**config.mk**
```make
export PLATFORM = asap7
export DESIGN_NAME = pc_select_unit
export DESIGN_NICKNAME = d
export VERILOG_FILES = /design/src/rtl/pc_select_unit.sv
export SDC_FILE = /design/constraint.sdc
export NUM_CORES = 1
export LEC_CHECK = 0
export BUFFER_PORTS_ARGS = -buffer_cell BUFx2_ASAP7_75t_R
export CAP_MARGIN = 30
export CORE_ASPECT_RATIO = 1.4
export CORE_MARGIN = 1
export CORE_UTILIZATION = 30
export CORNER = BC
export DETAILED_ROUTE_END_ITERATION = 8
export HOLD_SLACK_MARGIN = 15.0
export SETUP_SLACK_MARGIN = 10.0
export SYNTH_ARGS = -nofsm -noshare
export SYNTH_HDL_FRONTEND = slang
export SYNTH_SLANG_ARGS = --single-unit
```
**constraint.sdc**
```tcl
# times in ps, capacitances in fF
create_clock -name clk -period 180 [get_ports clk]
set_input_delay 54 -clock clk [delete_from_list [all_inputs] [get_ports clk]]
set_output_delay 54 -clock clk [all_outputs]
set_load 1 [all_outputs]
```
**src/rtl/pc_select_unit.sv**
```systemverilog
// Fetch-PC register: prediction advance, stall hold, mispredict/RET redirect, HALT.
// Ports: clk, rst (async low), pred/stall/ret/halt/mispredict in; pc, pc_valid, state, redirect_cnt out.
module pc_select_unit #(
  parameter int            AW       = 48,
  parameter logic [AW-1:0] RESET_PC = '0,
  parameter int            CNT_W    = 16
) (
  input  logic             clk,
  input  logic             rst,
  input  logic [AW-1:0]    pred_pc,
  input  logic             pred_valid,
  input  logic             stall,
  input  logic             ret_fetched,
  input  logic             halt_req,
  input  logic             mispredict,
  input  logic [AW-1:0]    mispredict_pc,
  input  logic             ret_done,
  input  logic [AW-1:0]    ret_pc,
  output logic [AW-1:0]    pc,
  output logic             pc_valid,
  output logic [1:0]       state,
  output logic [CNT_W-1:0] redirect_cnt
);

  typedef enum logic [1:0] {
    RUN      = 2'b00,
    RET_WAIT = 2'b01,
    HALT     = 2'b10,
    BAD      = 2'b11
  } st_t;

  st_t             st_q, st_d;
  logic [AW-1:0]   pc_q, pc_d;
  logic [CNT_W-1:0] cnt_q;
  logic            redir;

  always_comb begin
    st_d  = st_q;
    pc_d  = pc_q;
    redir = 1'b0;
    unique case (st_q)
      RUN: begin
        if (mispredict) begin
          pc_d  = mispredict_pc;
          redir = 1'b1;
        end else if (stall) begin
          st_d = RUN;
        end else if (halt_req) begin
          st_d = HALT;
        end else if (ret_fetched) begin
          st_d = RET_WAIT;
        end else if (pred_valid) begin
          pc_d = pred_pc;
        end
      end
      RET_WAIT: begin
        // a mispredict means the RET itself was on the wrong path
        if (mispredict) begin
          pc_d  = mispredict_pc;
          st_d  = RUN;
          redir = 1'b1;
        end else if (ret_done) begin
          pc_d  = ret_pc;
          st_d  = RUN;
          redir = 1'b1;
        end
      end
      HALT: begin
        if (mispredict) begin
          pc_d  = mispredict_pc;
          st_d  = RUN;
          redir = 1'b1;
        end
      end
      default: st_d = RUN;
    endcase
  end

  always_ff @(posedge clk or negedge rst) begin
    if (!rst) begin
      st_q  <= RUN;
      pc_q  <= RESET_PC;
      cnt_q <= '0;
    end else begin
      st_q <= st_d;
      pc_q <= pc_d;
      // saturating count
      if (redir && (cnt_q != {CNT_W{1'b1}}))
        cnt_q <= cnt_q + 1'b1;
    end
  end

  assign pc           = pc_q;
  assign state        = st_q;
  assign pc_valid     = (st_q == RUN);
  assign redirect_cnt = cnt_q;

endmodule

```
* Word-level counts from Yosys, hierarchy flattened
Cells that the tools add are included.
** Word-level totals
- Register bits :: 66
- Bits of input ports :: 152
- Output and inout port bits :: 67
- Logic and storage cells :: 42
** Operators by class
- Add/sub/neg operators :: 1
- Eq/ne operators :: 11
- Multiplexer cells :: 21
- Reductions and logical operators :: 6
** Operators with widths (number)
- 48-bit two-way mux :: 8
- 48-bit one-hot mux with 3 select lines :: 1
- 16-bit by 1-bit adder with 16-bit output, second input constant :: 1
- 16-bit != test, second input constant :: 1
- 3-bit != test, second input constant :: 5
- 2-bit two-way mux :: 7
- 7-bit AND reduction :: 1
- 2-bit one-hot mux with 3 select lines :: 1
- 2-bit != test, second input constant :: 2
- 4-bit != test, second input constant :: 1
- 4-bit AND reduction :: 1
- 1-bit two-way mux :: 3
- 3-bit nonzero test :: 1
- 2-bit by 1-bit equality test with 1-bit output, second input constant :: 1
- 2-bit equality test, second input constant :: 1
- 2-bit zero test :: 1
- 1-bit one-hot mux with 2 select lines :: 1
- 2-bit OR reduction :: 1
- 1-bit logical AND :: 1

* Depth between registers and ports, before layout
Gate-level depths: netlist (run 1).
- Depth in word-level cells :: 6
- Mapped depth :: 8
- Depth with buffers taken out :: 5

* Worst setup path before layout (run 1)
No wires, ideal clock.
- Path kind :: flip-flop to flip-flop
- Start :: register cnt_q[0], in the netlist redirect_cnt[0]
- End :: register cnt_q[15], in the netlist redirect_cnt[15]
- Setup time :: 15.2 ps
- Arrival :: 192.7 ps
- Data required time :: 164.8 ps
- Setup slack :: -27.9 ps
- Stages on the path, launching flop included :: 6
- Path buffers :: 0
- Clock period less this slack :: 207.9 ps
- Cells stage by stage :: DFFASRHQNx1 OR4x2 OR4x1 OR3x2 OR5x1 NAND2x1
** On the way
- Cells in the longest elaborated chain, start to end :: 2
- Elaborated cells on any way between the ends :: 3
- Classes of those cells :: 1 x add/sub; 1 x eq/ne; 1 x reduce/logical
** Ends and longest elaborated chain
- start: declaration :: RTL line 34 : logic [CNT_W-1:0] cnt_q;
- start signal: assignment :: RTL line 89 : cnt_q <= cnt_q + 1'b1;
- parallel branches: the longest is 2 deep, another holds 16-bit by 1-bit adder with 16-bit output
Several ways; the timed one is not identified.
A chain may end at the register's enable or synchronous reset.

* Worst setup path in the final report (run 1)
- Start :: register st_q[1], in the netlist state[1]
- End :: register pc_q[5], in the netlist pc[5]
** On the way
- Cells in the longest elaborated chain, start to end :: 3
- Elaborated cells on any way between the ends :: 12
- Classes of those cells :: 8 x eq/ne; 1 x mux; 3 x reduce/logical
** Ends and longest elaborated chain
- start: declaration :: RTL line 32 : st_t st_q, st_d;
- start signal: assignment :: RTL line 85 : st_q <= st_d;
- 2-bit by 1-bit equality test with 1-bit output (tied with other cells) :: RTL line 41 : unique case (st_q)
- 3-bit != test (no line) (tied with other cells)
- 7-bit AND reduction (no line)
- end signal: assignment :: RTL line 86 : pc_q <= pc_d;
- end: declaration :: RTL line 33 : logic [AW-1:0] pc_q, pc_d;
Several ways; a longest one is shown, not always the timed one.

==> flow_summary.ini, run 1 <==
[outcome]
outcome = finished, violations left
violations = negative setup slack

[flow_run]
maxCapViolCount = 0

[sta]
fin_skew_ps = 3.082
hold_violations = 0
finalCritPeriodShare = 1.165
setup_violations = 79
maxSlewHeadroom = 0.8219
finalWorstSetupSlack_ps = -29.74
fin_crit_ps = 209.7
rsz0062_at_grt = true
clock.fmax_ghz = 4.768
slew_viol_final = 0
worst_pin_slew_ps = 56.99

[routing]
avgViaCountPerCell = 5.974
drtPass1Iterations = 4
wirelength_um = 2309
drc_errors = 0
post_drt_wl_per_cell_um = 1.789
antenna_left = 0
dr.first_iter.drc_count = 241
vias = 7712

[worst_setup_path]
rr_startpoint = state[1]
start_kind = flip-flop
critPathMaxFanout = 8
reg2reg_to = pc[5]
crit_required_ps = 215
reg2reg_slack_ps = -30
reg2reg_depth = 9
end_kind = flip-flop
crit_type = flip-flop to flip-flop
arrival_ps = 244

[placement]
dp.cells = 1186
io_buffer_count = 218
dp_hpwl_um = 1756
gp_congestion = 0.5501
dpl_cell_area_um2 = 109.3

[yosys]
synth_top_area_frac = 0.3080
synthFlopType = DFFASRHQNx1
synth_area_leaders = DFFASRHQNx1 31%, NOR2x1 16%, AO21x1 11%
synth_xor_area_frac = 0.01400
synth_comb_area_leader = compound AO/OA/AOI/OAI gates
async_flop_share = 1.000
ys_ff_latch = 66
yosysSeqAreaShare = 0.3080
avgSynthCellArea_um2 = 0.1107
yosys.area_share.simple = 0.2522
synth_cell_type_count = 28
syn_area_um2 = 81.23
syn_inst = 734
synth_compound_area_frac = 0.2815
yosys.area.top_type = DFFASRHQNx1
ys_warn_count = 1
synth_adder_area_share = 0

[power_and_ir_drop]
peakVddDrop_v = 0.007415
power_density_nw_per_um2 = 26720
p_leak_nw = 71.05

[layout]
fin_nets = 1296
fillCellCount = 1474
drive_above_1_share = 0.4491
postLayoutCellArea_um2 = 123.4
area_growth_pct = 51.91
antennaDiodeCount = 0
instances_no_fill = 1291

[global_route]
grt_first_pass_wirelength_um = 3551
grt_pass1_vias = 7364
grtUsageTotal = 0.08269
grt_overflow_total = 0
grt_max_degree = 29

[cts]
clockBufferDepth = 2
clock_latency_ps = 48
cts_max_level = 3
cts.sinks = 66
tritoncts = done
cts_root_buf = BUFx4
clk_pin_slew_ps = 18
cts-buffers-inserted = 9

[die]
start_util = 0.3053
num_rows = 71
die_height_um = 21.47
coreArea_um2 = 266.0
fp.dieArea_um2 = 341.5
dieWidth_um = 15.91
io_pins = 219

[min_path]
hp-class = input pin to async pin
==> cells in the mapped netlist (6+ instances only) <==
| library cell | count |
|---|---|
| INVx1 | 166 |
| DFFASRHQNx1 | 66 |
| BUFx3 | 15 |
| NAND2x1 | 51 |
| NOR2x1 | 152 |
| AO21x1 | 98 |
| AO221x1 | 48 |
| OA211x2 | 48 |
| OR3x1 | 11 |
| XNOR2x2 | 6 |
| BUFx2 | 38 |
==> flip-flops by register name, indices dropped and copies added, names as in the netlist <==
register	count
pc	48
state	2
redirect_cnt	16
==> metal layers <==
layer / routed length (µm) / part of all wire / vias up / GRT usage
M5: 155 / 0.067 / 0 / 0.03913
M4: 205 / 0.089 / 140 / 0.02766
M2: 770 / 0.33 / 4017 / 0.1581
M6: 0 / 0 / 0 / 0
M7: 0 / 0 / - / 0
M3: 1177 / 0.51 / 430 / 0.1772
M1: - / - / 3125 / -
==> cell families (layout without fill, tap and decap cells) <==
kind of cell / after synthesis / after routing
compound gates: 208 / 208
buf+inv: 222 / 572
other cells: 1 / 66
xor+xnor: 7 / 7
simple gates: 230 / 230
flops: 66 / 66
==> what timing repair did <==
| item | CTS | global route |
|---|---|---|
| hold endpoints to repair | 10 | 0 |
| setup buffers | 57 | 24 |
| pin swaps | 22 | 10 |
| hold buffers | 1 | 0 |
| gates resized for setup | 144 | 13 |
| endpoints found under the setup margin | 130 | 132 |
| cloned | 8 | 0 |
==> cells in the final DEF (no fill, tap or decap), types with 2 or more instances in the layout <==
master and count:
AND2x2 2, AO21x1 97, AO221x1 48, AOI21x1 2
BUFx12 2, BUFx12f 7, BUFx2 152, BUFx3 180
BUFx4 9, BUFx4f 2, BUFx6f 47, DFFASRHQNx1 66
INVx1 151, INVx2 12, INVx3 6, INVx5 3
NAND2x1 50, NOR2x1 128, NOR2x2 24, OA211x2 48
OA21x2 5, OAI21x1 5, OR3x1 11, OR3x2 2
OR4x1 5, OR4x2 3, OR5x1 2, TIEHIx1 66
XNOR2x2 6
==> layout make-up <==
class | count | area (µm²) | area share
inverters | 167 | 7.625 | 0.06180
clock buffers | 11 | 1.385 | 0.01123
flip-flops and latches | 66 | 25.02 | 0.2028
well taps | 142 | 4.141 | 0.03356
repair buffers | 389 | 35.95 | 0.2914
multi-input cells | 445 | 45.96 | 0.3724
tie cells | 66 | 2.887 | 0.02340
clock inverters | 5 | 0.4228 | 0.003427
==> stage by stage <==
stage	utilization	power (W)	worst slack (ps)	setup TNS, ps	hold WS [ps]
after floorplan	-	0.001862	-23.07	-460.5	36.66
after global placement	0.4110	0.002357	-31.27	-1685	46.45
after detailed placement	0.4110	0.002365	-33.99	-1843	46.61
after CTS	0.4545	0.003201	-31.90	-1568	19.16
after global routing	0.4638	0.003428	-35.90	-2037	18.43
final	0.4638	0.003297	-29.74	-1576	21.36
==> worst max-delay path, stage by stage, from the launching register on <==
cell and delay [ps]:
DFFASRHQNx1 47, BUFx6f 18, BUFx3 17, BUFx6f 17, BUFx6f 17, NAND2x1 6, OA211x2 26, AO221x1 25
NOR2x1 8, AO21x1 12
==> report_power, final <==
| part | internal (W) | total, W | switching [W] |
|---|---|---|---|
| combinational | 0.00117 | 0.00204 | 0.000875 |
| clock | 0.000211 | 0.000439 | 0.000228 |
| sequential | 0.000747 | 0.000814 | 0.0000667 |
| total | 0.00213 | 0.00330 | 0.00117 |
==> how the worst max path moves through the flow <==
| stage | start | depth (start not counted) | slack [ps] | end |
|---|---|---|---|---|
| after detailed placement | mispredict | 8 | -34 | pc[45] |
| after floorplan | redirect_cnt[0] | 5 | -23 | redirect_cnt[15] |
| final | state[1] | 9 | -30 | pc[5] |
| after CTS | state[1] | 5 | -32 | pc_valid |
| after global routing | state[1] | 9 | -36 | pc[5] |
| after global placement | mispredict | 8 | -31 | pc[45] |
Power figures use the tool's default switching activity.
==> inputs of run 2 (changes only) <==
Settings changed: ABC_AREA set to 1.
==> run 2 against run 1 <==
The flow still finishes with violations (negative setup slack); fmax grew 1.8%; power grew 36%; flip-flop and latch count is the same; routed wire length grew 7.6%; first-iteration DRC count shrank 66%; global-route usage grew 0.28 points; synthesized cell count shrank 1.5%; critical path type unchanged; combinational power grew 51%; largest cell class unchanged.
==> flow_summary.ini, run 2 <==
[layout]
final_cell_mix = 222 x BUFx3, 172 x NAND2x1, 152 x BUFx2
area_growth_pct = 56.50
antennaDiodeCount = 0
utilization = 0.4776
largest_reg_flops = 48
final_common_cell = BUFx3
drive_above_1_share = 0.5294
fin_nets = 1338

[routing]
m4_length_um = 225
antenna_left = 0
top_layer = M5
dr.first_iter.drc_count = 83
post_drt_wl_per_cell_um = 1.859
drtPass1Iterations = 4
vias = 7714
m3_wirelength_um = 1272
avgViaCountPerCell = 5.774
drc_errors = 0
drt-m2-wl_um = 802
wirelength_um = 2484

[sta]
maxSlewHeadroom = 0.8025
setup_violations = 77
fin_skew_ps = 3.002
clock.fmax_ghz = 4.853
finalCritPeriodShare = 1.145
rsz0062_at_grt = true
finalWorstSetupSlack_ps = -26.07
slew_viol_final = 0
fin_crit_ps = 206.1
hold_violations = 0
worst_pin_slew_ps = 63.20
holdWs_ps = 23.39

[die]
io_pins = 219
start_util = 0.3052
die_height_um = 22.00
num_rows = 73
coreArea_um2 = 281.0
dieWidth_um = 16.29
fp.dieArea_um2 = 358.4

[power_and_ir_drop]
peakVddDrop_v = 0.008636
p_total_w = 0.004484
power_density_nw_per_um2 = 33410
p_leak_nw = 87.60

[yosys]
synthFlopType = DFFASRHQNx1
synth_area_leaders = DFFASRHQNx1 29%, NAND2x1 22%, AOI21x1 14%
avgSynthCellArea_um2 = 0.1186
async_flop_share = 1.000
syn_inst = 723
synth.most_common_cell = NAND2x1
synth_cell_type_count = 26
ys_top_cells_by_count = 219 x NAND2x1, 106 x AOI21x1, 68 x INVx1
syn_area_um2 = 85.75
synth_top_area_frac = 0.2918
yosysSeqAreaShare = 0.2918
ys_warn_count = 1
yosys.area.top_type = DFFASRHQNx1
ys_ff_latch = 66

[placement]
dp_hpwl_um = 1906
io_buffer_count = 218
dp_slack_ps = -18.11
gp_congestion = 0.5758

[worst_setup_path]
crit_type = flip-flop to flip-flop
critPathMaxFanout = 7
arrival_ps = 241
reg2reg_slack_ps = -26
crit_required_ps = 215
start_kind = flip-flop
end_kind = flip-flop

[global_route]
grt_first_pass_wirelength_um = 3842
grt_max_degree = 29
grt_overflow_total = 0
grt_pass1_vias = 7674
grtUsageTotal = 0.08548

[cts]
clk_pin_slew_ps = 18
clock_latency_ps = 48
cts_max_level = 3
cts-buffers-inserted = 9
cts_root_buf = BUFx4
cts.sinks = 66
tritoncts = done
clockBufferDepth = 2

[outcome]
violations = negative setup slack
outcome = finished, violations left

[flow_run]
maxCapViolCount = 0

[min_path]
hp-class = input pin to async pin
[run 2: worst max-delay path: stages (launching register included)]
cell and delay (ps):
DFFASRHQNx1 47, BUFx3 19, INVx4 7, BUFx6f 12, AOI21x1 10, BUFx6f 16
NOR2x2 10, INVx2 8, AOI21x1 28, BUFx3 22, NAND2x2 6, OAI21x1 5
[run 2: cell families (layout without fill, tap and decap cells)]
group	after synthesis	after routing	share of synthesized area
simple gates	317	317	0.3326
compound gates	213	213	0.2729
buf+inv	115	517	0.08145
flops	66	66	0.2918
xor+xnor	11	11	0.02074
other cells	1	66	0.0005101
[run 2: final timing paths]
path | from | endpoint | depth (start not counted)
setup / recovery | state[0] | redirect_cnt[3] | 11
min in group clk | stall | state[1] | 3
setup reg to reg | state[0] | redirect_cnt[3] | 11
hold / removal | rst | redirect_cnt[13] | 2
hold reg to reg | pc[30] | pc[30] | 3
max in group asynchronous | rst | pc[4] | 3
[run 2: routing by layer]
metal  GRT usage  vias up
M6             0        0
M2        0.1616     4033
M5       0.04048        0
M3        0.1815      390
M1             -     3138
M4       0.03261      153
M7             0        -
[run 2: final cells by class]
cell class                 count  area (µm²)
tie                           66       2.887
tap                          146       4.257
inverter                      73       4.257
timing repair buffer         429       39.45
clock inverter                 4      0.3062
clock buffer                  11       1.327
multi-input combinational    541       56.69
sequential                    66       25.02
fill                        1523       146.8
[run 2: stage by stage]
| step | TNS (ps) | std cells | cell area, µm² |
|---|---|---|---|
| after detailed placement | -825.6 | 1186 | 114.0 |
| final | -1407 | 1336 | 134.2 |
| after global routing | -1986 | 1336 | 134.2 |
| after CTS | -1951 | 1304 | 130.3 |
| after global placement | -678.4 | 1186 | 114.0 |
| after floorplan | -576.5 | 788 | 90.41 |
[run 2: repair_timing]
item                                    4_1_cts  5_1_grt
pin swaps                                     6       43
endpoints found under the setup margin      131      133
resized for setup                           196       27
setup buffers                                91       33
cloned                                       11        0
hold endpoints to repair                     14        0
hold buffers                                  1        0
[run 2: where the power goes]
part | internal (W) | total [W] | leakage (nW) | switching [W]
Sequential | 0.000869 | 0.000994 | 7.45 | 0.000126
Combinational | 0.00166 | 0.00308 | 78.9 | 0.00142
Clock | 0.000193 | 0.000404 | 1.28 | 0.000211
Total | 0.00272 | 0.00448 | 87.6 | 0.00176
==> inputs of run 3 (changes only) <==
Settings changed: TNS_END_PERCENT set to 20.
==> run 3 against run 2 <==
The run still ends with negative setup slack unresolved; first-iteration DRC count rose by 2.4%; core utilization down 2.8 points; final cell count decreased by 5.6%; combinational power is 17% lower; largest cell class unchanged; count of clock-buffer cells in the layout fell by 1; sequential share of layout area is 1.2 points higher.
==> flow_summary.ini, run 3 (synthesized netlist as in run 2, its figures left out) <==
[sta]
fin_crit_ps = 208.7
slew_viol_final = 0
holdWs_ps = 23.88
rsz0062_at_grt = true
maxSlewHeadroom = 0.4817
setup_violations = 80
fin_skew_ps = 3.029
setup_tns_ps = -1054
hold_violations = 0
finalWorstSetupSlack_ps = -28.67
finalCritPeriodShare = 1.159
clock.fmax_ghz = 4.792
worst_pin_slew_ps = 165.8

[power_and_ir_drop]
p_sw_frac = 0.4127
p_total_w = 0.003910
intPower_w = 0.002296
seqPwrFrac = 0.252
power_density_nw_per_um2 = 30950
p_switching_w = 0.001614
p_comb_frac = 0.652
p_leak_nw = 81.33
peakVddDrop_v = 0.005839
p_clk_frac = 0.096

[outcome]
outcome = finished, violations left
violations = negative setup slack

[routing]
vias = 7346
wirelength_um = 2321
drtPass1Iterations = 4
m4_length_um = 178
antenna_left = 0
m3_wirelength_um = 1176
dr.first_iter.drc_count = 85
drt-m2-wl_um = 792
drc_errors = 0
avgViaCountPerCell = 5.826
post_drt_wl_per_cell_um = 1.841
top_layer = M5

[worst_setup_path]
reg2reg_slack_ps = -25
critPathMaxFanout = 3
end_kind = output port
crit_required_ps = 126
start_kind = flip-flop
arrival_ps = 155
crit_type = flip-flop to output port

[global_route]
grt_overflow_total = 0
grtUsageTotal = 0.08106
grt_pass1_vias = 7517
grt_max_degree = 67
grt_first_pass_wirelength_um = 3637

[cts]
cts_max_level = 3
cts-buffers-inserted = 9
clock_latency_ps = 49
cts_root_buf = BUFx4
tritoncts = done
clockBufferDepth = 2
cts.sinks = 66
clk_pin_slew_ps = 18

[layout]
fin_nets = 1262
largest_reg_flops = 48
final_cell_mix = 189 x NAND2x1, 156 x BUFx2, 152 x BUFx3
area_growth_pct = 47.32
postLayoutCellArea_um2 = 126.3
final_common_cell = NAND2x1
utilization = 0.4496
ff_latch_area_um2 = 25.02
antennaDiodeCount = 0
multiInputGateArea_um2 = 55.52
drive_above_1_share = 0.4744
fillCellCount = 1540

[die]
die_height_um = 22.00
start_util = 0.3052
coreArea_um2 = 281.0
dieWidth_um = 16.29
fp.dieArea_um2 = 358.4
io_pins = 219
num_rows = 73

[placement]
gp_congestion = 0.5527
dp_hpwl_um = 1785
dpl_cell_area_um2 = 113.1
io_buffer_count = 218

[flow_run]
maxCapViolCount = 0

[min_path]
hp-class = input pin to flip-flop
## run 3: cell types whose count changed in the layout (fill, tap and decap cells not counted), moves of 4 or more
cell     previous run  this run
BUFx6f             38        27
BUFx2             152       156
INVx2              57        49
BUFx3             222       152
NAND2x2            52        35
INVx1               9        17
NAND2x1           172       189
## run 3: through the flow
step | std cells | setup slack, ps
after global routing | 1261 | -36.54
final | 1261 | -28.67
after CTS | 1249 | -33.61
after global placement | 1179 | -17.44
after floorplan | 788 | -13.44
after detailed placement | 1179 | -20.14
## run 3: power groups by stage
stage | combinational (W) | sequential, W | clock, W
final | 0.00255 | 0.000986 | 0.000376
after global routing | 0.00267 | 0.000997 | 0.000410
after CTS | 0.00245 | 0.000970 | 0.000390
after detailed placement | 0.00203 | 0.000975 | 0
after global placement | 0.00203 | 0.000972 | 0
after floorplan | 0.00137 | 0.000984 | 0
## run 3: what timing repair did
| item | 4_1_cts | 5_1_grt |
|---|---|---|
| hold endpoints to repair | 0 | 2 |
| gates resized for setup | 151 | 46 |
| setup buffers | 48 | 8 |
| pin swaps | 30 | 16 |
| cloned | 6 | 3 |
| hold buffers | 0 | 1 |
| setup endpoints to repair | 131 | 133 |
## run 3: worst paths after layout
path	from	to	cells past startpoint
min in group asynchronous	rst	pc[29]	3
setup reg to reg	state[0]	pc[39]	11
setup / recovery	state[1]	pc_valid	5
max in group asynchronous	rst	pc[2]	3
hold reg to reg	pc[36]	pc[36]	3
hold / removal	ret_done	state[0]	3
## run 3: worst max-delay path, cell delays in order, from the launching register on
cell and delay (ps):
DFFASRHQNx1 45, BUFx3 21, NAND2x2 9, BUFx3 13, INVx2 5, BUFx3 12
## run 3: cell type report
cell class	instances	area share
Clock buffer	10	0.007849
Clock inverter	6	0.004040
Inverter	73	0.03278
Multi-Input combinational cell	541	0.4395
Sequential cell	66	0.1981
Tap cell	146	0.03370
Tie cell	66	0.02285
Timing Repair Buffer	353	0.2612
## run 3: layer usage
metal / vias to the layer above / global-route usage
M1: 2987 / -
M2: 3871 / 0.1575
M3: 347 / 0.1698
M4: 141 / 0.02501
M5: 0 / 0.04296
M6: 0 / 0
M7: - / 0
